==> src/rtl/led_blink_sequencer.sv <==
// led_blink_sequencer
// Drives the board LED through ON/OFF phases measured in prescaler ticks.
// The phases repeat for a commanded number of cycles, or run until abort when
// the repeat count is 0. A host hands over one pattern at a time through a
// valid/ready handshake. The sequencer only accepts a command while idle.

module led_blink_sequencer #(
    parameter int unsigned TICK_DIV = 50_000_000,
    parameter int unsigned DUR_W    = 8,
    parameter int unsigned REP_W    = 8
) (
    input  logic             i_clock,
    input  logic             i_rst_n,
    input  logic             i_cmd_valid,
    output logic             o_cmd_ready,
    input  logic [DUR_W-1:0] i_on_ticks,
    input  logic [DUR_W-1:0] i_off_ticks,
    input  logic [REP_W-1:0] i_repeat,
    input  logic             i_abort,
    output logic             o_led,
    output logic             o_busy,
    output logic             o_done,
    output logic             o_tick
);

    localparam int unsigned        PRESC_W    = 27;
    localparam logic [PRESC_W-1:0] PRESC_LAST = PRESC_W'(TICK_DIV - 1);
    localparam logic [DUR_W-1:0]   DUR_ONE    = DUR_W'(1);
    localparam logic [REP_W-1:0]   REP_ONE    = REP_W'(1);

    typedef enum logic [1:0] {
        ST_IDLE = 2'd0,
        ST_ON   = 2'd1,
        ST_OFF  = 2'd2
    } state_t;

    state_t             state_q,   state_d;
    logic [PRESC_W-1:0] presc_q,   presc_d;
    logic               tick_q,    tick_d;
    logic [DUR_W-1:0]   on_len_q,  on_len_d;
    logic [DUR_W-1:0]   off_len_q, off_len_d;
    logic [DUR_W-1:0]   phase_q,   phase_d;
    logic [REP_W-1:0]   rep_q,     rep_d;
    logic               led_q,     led_d;
    logic               busy_q,    busy_d;
    logic               done_q,    done_d;

    logic               tick_evt;
    logic               cmd_fire;
    logic [DUR_W-1:0]   on_eff;
    logic [DUR_W-1:0]   off_eff;

    // Handshake decode and zero-to-one clamping of the requested durations
    always_comb begin
        o_cmd_ready = (state_q == ST_IDLE) && !i_abort;
        cmd_fire    = i_cmd_valid && o_cmd_ready;
        tick_evt    = (presc_q == PRESC_LAST);
        on_eff      = (i_on_ticks  == '0) ? DUR_ONE : i_on_ticks;
        off_eff     = (i_off_ticks == '0) ? DUR_ONE : i_off_ticks;
    end

    // Prescaler: free-running divider, restarted on accept so that the first
    // ON phase is a whole number of ticks long
    always_comb begin
        presc_d = presc_q + PRESC_W'(1);
        tick_d  = tick_evt;
        if (cmd_fire || tick_evt) begin
            presc_d = '0;
        end
    end

    // Sequencer next-state: phase and repeat countdown, abort has priority
    always_comb begin
        state_d   = state_q;
        on_len_d  = on_len_q;
        off_len_d = off_len_q;
        phase_d   = phase_q;
        rep_d     = rep_q;
        done_d    = 1'b0;

        case (state_q)
            ST_IDLE: begin
                if (cmd_fire) begin
                    on_len_d  = on_eff;
                    off_len_d = off_eff;
                    phase_d   = on_eff;
                    rep_d     = i_repeat;
                    state_d   = ST_ON;
                end
            end

            ST_ON: begin
                if (i_abort) begin
                    state_d = ST_IDLE;
                end else if (tick_evt) begin
                    if (phase_q == DUR_ONE) begin
                        state_d = ST_OFF;
                        phase_d = off_len_q;
                    end else begin
                        phase_d = phase_q - DUR_ONE;
                    end
                end
            end

            ST_OFF: begin
                if (i_abort) begin
                    state_d = ST_IDLE;
                end else if (tick_evt) begin
                    if (phase_q == DUR_ONE) begin
                        if (rep_q == REP_ONE) begin
                            // Natural end of the last cycle
                            state_d = ST_IDLE;
                            done_d  = 1'b1;
                        end else begin
                            // rep_q == 0 means endless; never decrement it
                            if (rep_q != '0) begin
                                rep_d = rep_q - REP_ONE;
                            end
                            state_d = ST_ON;
                            phase_d = on_len_q;
                        end
                    end else begin
                        phase_d = phase_q - DUR_ONE;
                    end
                end
            end

            default: begin
                state_d = ST_IDLE;
            end
        endcase
    end

    // Registered LED drive and status, derived from the upcoming state
    always_comb begin
        led_d  = (state_d == ST_ON);
        busy_d = (state_d != ST_IDLE);
    end

    // State and datapath registers with synchronous active-low reset
    always_ff @(posedge i_clock) begin
        if (!i_rst_n) begin
            state_q   <= ST_IDLE;
            presc_q   <= '0;
            tick_q    <= 1'b0;
            on_len_q  <= '0;
            off_len_q <= '0;
            phase_q   <= '0;
            rep_q     <= '0;
            led_q     <= 1'b0;
            busy_q    <= 1'b0;
            done_q    <= 1'b0;
        end else begin
            state_q   <= state_d;
            presc_q   <= presc_d;
            tick_q    <= tick_d;
            on_len_q  <= on_len_d;
            off_len_q <= off_len_d;
            phase_q   <= phase_d;
            rep_q     <= rep_d;
            led_q     <= led_d;
            busy_q    <= busy_d;
            done_q    <= done_d;
        end
    end

    assign o_led  = led_q;
    assign o_busy = busy_q;
    assign o_done = done_q;
    assign o_tick = tick_q;

endmodule
==> config.mk <==
export PLATFORM = ihp-sg13g2
export DESIGN_NAME = led_blink_sequencer
export DESIGN_NICKNAME = d
export VERILOG_FILES = /design/src/rtl/led_blink_sequencer.sv
export SDC_FILE = /design/constraint.sdc
export NUM_CORES = 1
export LEC_CHECK = 0
export BUFFER_PORTS_ARGS = -buffer_cell sg13g2_buf_2
export CAP_MARGIN = 40
export CORE_MARGIN = 20
export CORE_UTILIZATION = 35
export CTS_CLUSTER_DIAMETER = 50
export DETAILED_ROUTE_END_ITERATION = 10
export PLACE_DENSITY_LB_ADDON = 0.2
export SYNTH_ARGS = -nofsm -noshare
export SYNTH_HDL_FRONTEND = slang
export SYNTH_SLANG_ARGS = --single-unit
export TNS_END_PERCENT = 100
==> constraint.sdc <==
create_clock -name i_clock -period 1.5 [get_ports i_clock]
set_input_delay 0 -clock i_clock [delete_from_list [all_inputs] [get_ports i_clock]]
set_output_delay 0 -clock i_clock [all_outputs]
set_load 0.01 [all_outputs]
After elaboration in Yosys (flattened, before gate mapping)
Index checks and enable logic that the tools add are counted.
{"block": "word_totals", "register_bits": 65, "inputBits": 28, "wordCells": 76}
{"block": "op_classes", "add_sub_neg": 3, "n_eq_ne": 15, "muxes": 28, "n_bitwise": 4, "n_reduce_logical": 16}
{"operator": "$mux W8", "count": 16}
{"operator": "$add A27 B1 Y27 const B", "count": 1}
{"operator": "$eq A27 B26 Y1 const B", "count": 1}
{"operator": "$pmux W8 S3", "count": 1}
{"operator": "$eq A8 B1 Y1 const B", "count": 2}
{"operator": "$logic_not A8 Y1", "count": 2}
{"operator": "$ne A2 B2 Y1 const B", "count": 8}
{"operator": "$pmux W8 S2", "count": 1}
{"operator": "$sub A8 B1 Y8 const B", "count": 2}
{"operator": "$mux W2", "count": 7}
{"operator": "$reduce_and A7 Y1", "count": 2}
{"operator": "$reduce_bool A8 Y1", "count": 1}
{"operator": "$pmux W2 S3", "count": 1}
{"operator": "$reduce_or A5 Y1", "count": 1}
{"operator": "$eq A2 B1 Y1 const B", "count": 2}
{"operator": "$not A1 Y1", "count": 4}
{"operator": "$reduce_bool A2 Y1", "count": 2}
{"operator": "$ne A3 B3 Y1 const B", "count": 1}
{"operator": "$reduce_bool A3 Y1", "count": 1}
{"operator": "$eq A2 B2 Y1 const B", "count": 1}
{"operator": "$logic_and A1 B1 Y1", "count": 2}
{"operator": "$logic_not A2 Y1", "count": 1}
{"operator": "$mux W1", "count": 2}
{"operator": "$reduce_and A2 Y1", "count": 1}
{"operator": "3 further kinds", "count": 3}

Longest topological paths before layout
{"block": "logic_depth", "depth_word": 7, "ltp_mapped": 9, "mapped_depth_nobuf": 6}

Worst setup path before layout
Ideal clock, no wire load.
{"block": "synth_path", "path_type": "flip-flop to flip-flop", "from": "reg presc_q[0]", "to": "reg rep_q[0]", "setup_ns": 0.128, "arrival_time_ns": 1.241, "slack_ns": 0.131, "path_stages_with_launch": 7, "path_cell_list": "dfrbpq_1 -> nand4_1 -> or3_1 -> nor4_2 -> a21oi_2 -> nand2b_2 -> o21ai_1"}
{"block": "synth_between", "elab_chain_cells": 3}
{"item": "from (decl)", "line": "38", "text": "logic [PRESC_W-1:0] presc_q, presc_d;"}
{"item": "from (signal assigned)", "line": "155", "text": "presc_q <= presc_d;"}
{"item": "$eq A27 B26 Y1", "line": "57", "text": "tick_evt = (presc_q == PRESC_LAST);"}
{"item": "$ne A2 B2 Y1 (no line)"}
{"item": "$reduce_and A7 Y1 (no line)"}
{"item": "to (signal assigned)", "line": "160", "text": "rep_q <= rep_d;"}
{"item": "to (decl)", "line": "43", "text": "logic [REP_W-1:0] rep_q, rep_d;"}
Every way passes these cells.
A chain may end at the register's enable or synchronous reset.

Worst setup path after layout
{"block": "layout_path", "from": "reg presc_q[10]", "to": "reg phase_q[7]"}
{"block": "layout_between", "elab_chain_cells": 3, "word_cells_on_any_way": 4, "cone_classes": "3 x eq/ne; 1 x reduce/logical"}
{"item": "$eq A27 B26 Y1 *", "line": "57"}
{"item": "$ne A2 B2 Y1 (no line)"}
{"item": "$reduce_and A7 Y1 (no line) *"}
{"item": "to (signal assigned)", "line": "159", "text": "phase_q <= phase_d;"}
{"item": "to (decl)", "line": "42", "text": "logic [DUR_W-1:0] phase_q, phase_d;"}
Every way passes the cells marked *; elsewhere a longest branch is shown, timed or not.

==> impl_metrics.csv <==
group,metric,value,unit
global_routing,track_usage,5.61,%
placement,port-buffer-count,32,
worst_setup_path,timing.rr.start,"presc_q[10]$_SDFF_PP0_",
route,wl_per_cell,20.6,µm
clock_tree,cts_tree,"done",
synthesis,synthesis.area,6400,µm²
route,firstDrtPassIters,4,
worst_setup_path,endpoint_kind,"flop",
sta,slew_violations,0,
sta,period_minus_slack,1.43,ns
synthesis,synth_flop_cell,"dfrbpq_1",
power_and_ir_drop,peakVddDrop,5720,µV
die,start_util,35.9,%
global_routing,grt_use_metal3,8.51,%
worst_setup_path,critPathMaxStageDelay,0.24,ns
global_routing,metal2_usage,14.6,%
worst_setup_path,required,1.69,ns
worst_setup_path,path_depth,7,
hold_path,hp-class,"input pin to flop",
worst_setup_path,cp_slowest_cell,"or4_1",
power_and_ir_drop,p_int,3.28,mW
placement,place.detailed.hpwl,9120,µm
synthesis,synth-seq-cells,64,
cells_and_area,antenna_cells,0,
global_routing,grt.overflow.total,0,
worst_setup_path,regToRegEndpoint,"phase_q[7]$_SDFFE_PN0P_",
synthesis,syn_area_per_cell,15.2,µm²
worst_setup_path,cp_cell_sequence,"nor4_1 -> nand2_1 -> or4_1 -> a22oi_1 -> buf_1 -> o21ai_1 -> a221oi_1",
cells_and_area,area_growth,28.7,%
synthesis,yosysUniqueCellTypes,32,
power_and_ir_drop,power,3.92,mW
power_and_ir_drop,pwr-share-seq,60.7,%
outcome,violations,"fanout limit",
die,die_w,175,µm
power_and_ir_drop,swShare,16.3,%
global_routing,grt_pass1_vias,3293,
synthesis,synth_cells,420,
synthesis,ys_seq_area_share,49.0,%
flow_run,maxCapViolations,0,
sta,tightest_slew,0.336,ns
clock_tree,cts_buffer_depth,2,
sta,finalCritPeriodShare,95.5,%
power_and_ir_drop,share_comb_of_total_power,6.6,%
worst_setup_path,startpoint_type,"flop",
cells_and_area,drive_above_1_share,10.5,%
worst_setup_path,path_max_fanout,4,
sta,slew_headroom,86.6,%
cells_and_area,most-common-layout-cells,"dfrbpq_1 (64), tiehi (64), nor2_1 (60)",
global_routing,grt_max_degree,17,
worst_setup_path,critPathLaunch,"presc_q[10]$_SDFF_PP0_",
sta,final.setup.tns,0,ns
die,die_h,175,µm
placement,gp_congestion,0.462,
route,viasPerCell,5.57,
power_and_ir_drop,p_per_area,476,nW/µm²
route,drc,0,
global_routing,gr-max-usage-layer,"Metal2",
clock_tree,cts.sinks,64,
global_routing,antenna_found_initial,0,
route,vias,3274,
clock_tree,numCtsBuffers,17,
worst_setup_path,r2r_slack,0.07,ns
clock_tree,htreeDepth,4,
worst_setup_path,worstSetupPathType,"flop to flop",
worst_setup_path,critPathArrivalTime,1.62,ns
die,taps,0,
clock_tree,clock_latency,0.33,ns
die,std_cell_rows,35,
cells_and_area,nets,618,
sta,drv_fanout,1,
worst_setup_path,crit_end,"phase_q[7]$_SDFFE_PN0P_",
sta,finalHoldViolCount,0,
sta,worst_clock_skew,0.00513,ns
die,die-area,30700,µm²
global_routing,use_metal4,0.0590,%
clock_tree,clkTransAtPathRegs,0.03,ns
global_routing,grt_pass1_wl,19800,µm
die,ioPinCount,33,
synthesis,synth_warnings,1,
cells_and_area,fillers,1118,
power_and_ir_drop,p_leak,632,nW
sta,setup_viol,0,
sta,fmax,698,MHz
power_and_ir_drop,pwr-share-clk,32.7,%
die,core_area,17800,µm²
worst_setup_path,cp.buffers_inverters,1,
route,ant_nets,0,
power_and_ir_drop,switchingPower,639,µW
route,drtIter0Drc,157,
outcome,status,"complete, but fails checks",
worst_setup_path,critPathTopFamily,"simple AND/OR/NAND/NOR gates",
route,wirelength,12100,µm
clock_tree,root_buffer,"buf_4",
worst_setup_path,ff2ff_path_depth,7,
## worst min-delay path, stage by stage
cell and delay, ns:
buf_2 0.06, nand2_1 0.11, nand2_1 0.11, nor2_1 0.05
## what timing repair did
item | 4_1_cts | 5_1_grt
hold buffers | 27 | 0
gates resized for setup | 0 | 2
setup endpoints to repair | 11 | 10
setup buffers | 1 | 4
pin swaps | 1 | 3
hold endpoints to repair | 32 | 0
## how the worst min path moves through the flow
stage	from	endpoint	slack [ns]	cells after the start
CTS	i_cmd_valid	presc_q[6]$_SDFF_PP0_	0.04	4
finish	i_cmd_valid	presc_q[6]$_SDFF_PP0_	0.02	4
global placement	i_off_ticks[4]	off_len_q[4]$_SDFFE_PN0P_	0.18	3
global route	i_cmd_valid	presc_q[6]$_SDFF_PP0_	0.05	4
detailed placement	i_off_ticks[6]	off_len_q[6]$_SDFFE_PN0P_	0.19	3
floorplan	i_abort	o_cmd_ready	0.05	1
## stage by stage
stage	std cells	cell area (µm²)	hold WS, ns	utilization, %	setup WS, ns
floorplan	483	6860	0.0465	-	0.131
global placement	539	7340	0.185	41.1	0.0142
detailed placement	539	7340	0.186	41.1	-0.0291
CTS	584	8180	0.0407	45.9	0.0724
global route	588	8240	0.0482	46.2	-0.0238
finish	588	8240	0.0242	46.2	0.0678
## flip-flops by register name (all words and copies together), names as in the netlist, 8 cells and up
| name | flops |
|---|---|
| rep_q | 8 |
| phase_q | 8 |
| on_len_q | 8 |
| presc_q | 27 |
| off_len_q | 8 |
## logic make-up (layout without fill, tap and decap cells)
group | after synthesis | count (layout) | synth area share (%)
AND/OR/NAND/NOR | 202 | 202 | 27.0
AO/OA/AOI/OAI | 88 | 88 | 13.1
flip-flops | 64 | 64 | 49.0
buffers and inverters | 35 | 140 | 3.88
XOR/XNOR | 29 | 29 | 6.57
other | 1 | 64 | 0.113
multiplexers | 1 | 1 | 0.283
## power by group through the flow
stage	registers [mW]	logic [mW]	clock network, mW
after floorplan	2.40	0.132	0
after global placement	2.40	0.210	0
after detailed placement	2.40	0.210	0
after CTS	2.38	0.254	1.32
after global routing	2.38	0.290	1.38
final	2.38	0.259	1.28
## synthesized netlist by cell type, types with 4 or more instances
| master | n | area (µm²) |
|---|---|---|
| nand4_1 | 13 | 142 |
| nor2_1 | 60 | 435 |
| nor4_1 | 11 | 120 |
| inv_1 | 16 | 87.1 |
| a22oi_1 | 11 | 119 |
| nand2b_1 | 6 | 54.4 |
| xor2_1 | 17 | 247 |
| xnor2_1 | 12 | 174 |
| nor3_1 | 9 | 81.6 |
| nor2b_1 | 6 | 54.4 |
| o21ai_1 | 36 | 327 |
| nand3_1 | 16 | 145 |
| nand2_1 | 56 | 406 |
| a21oi_1 | 36 | 327 |
| buf_1 | 14 | 102 |
| buf_2 | 4 | 36.3 |
| dfrbpq_1 | 64 | 3140 |
| and2_1 | 10 | 90.7 |
## final cells by class
class	instances	area, µm²	share of cell area, %
Sequential cell	64	3140	38.0
Multi-Input combinational cell	320	3010	36.5
Timing Repair Buffer	107	1150	14.0
Tie cell	64	464	5.64
Clock buffer	17	392	4.76
Inverter	16	87.1	1.06
## metal layers
layer / wire (µm) / vias to the layer above
Metal5: 0 / -
Metal4: 210 / 0
Metal3: 5220 / 51
Metal2: 6660 / 1460
Metal1: - / 1763
Power figures use the tool's default switching activity.
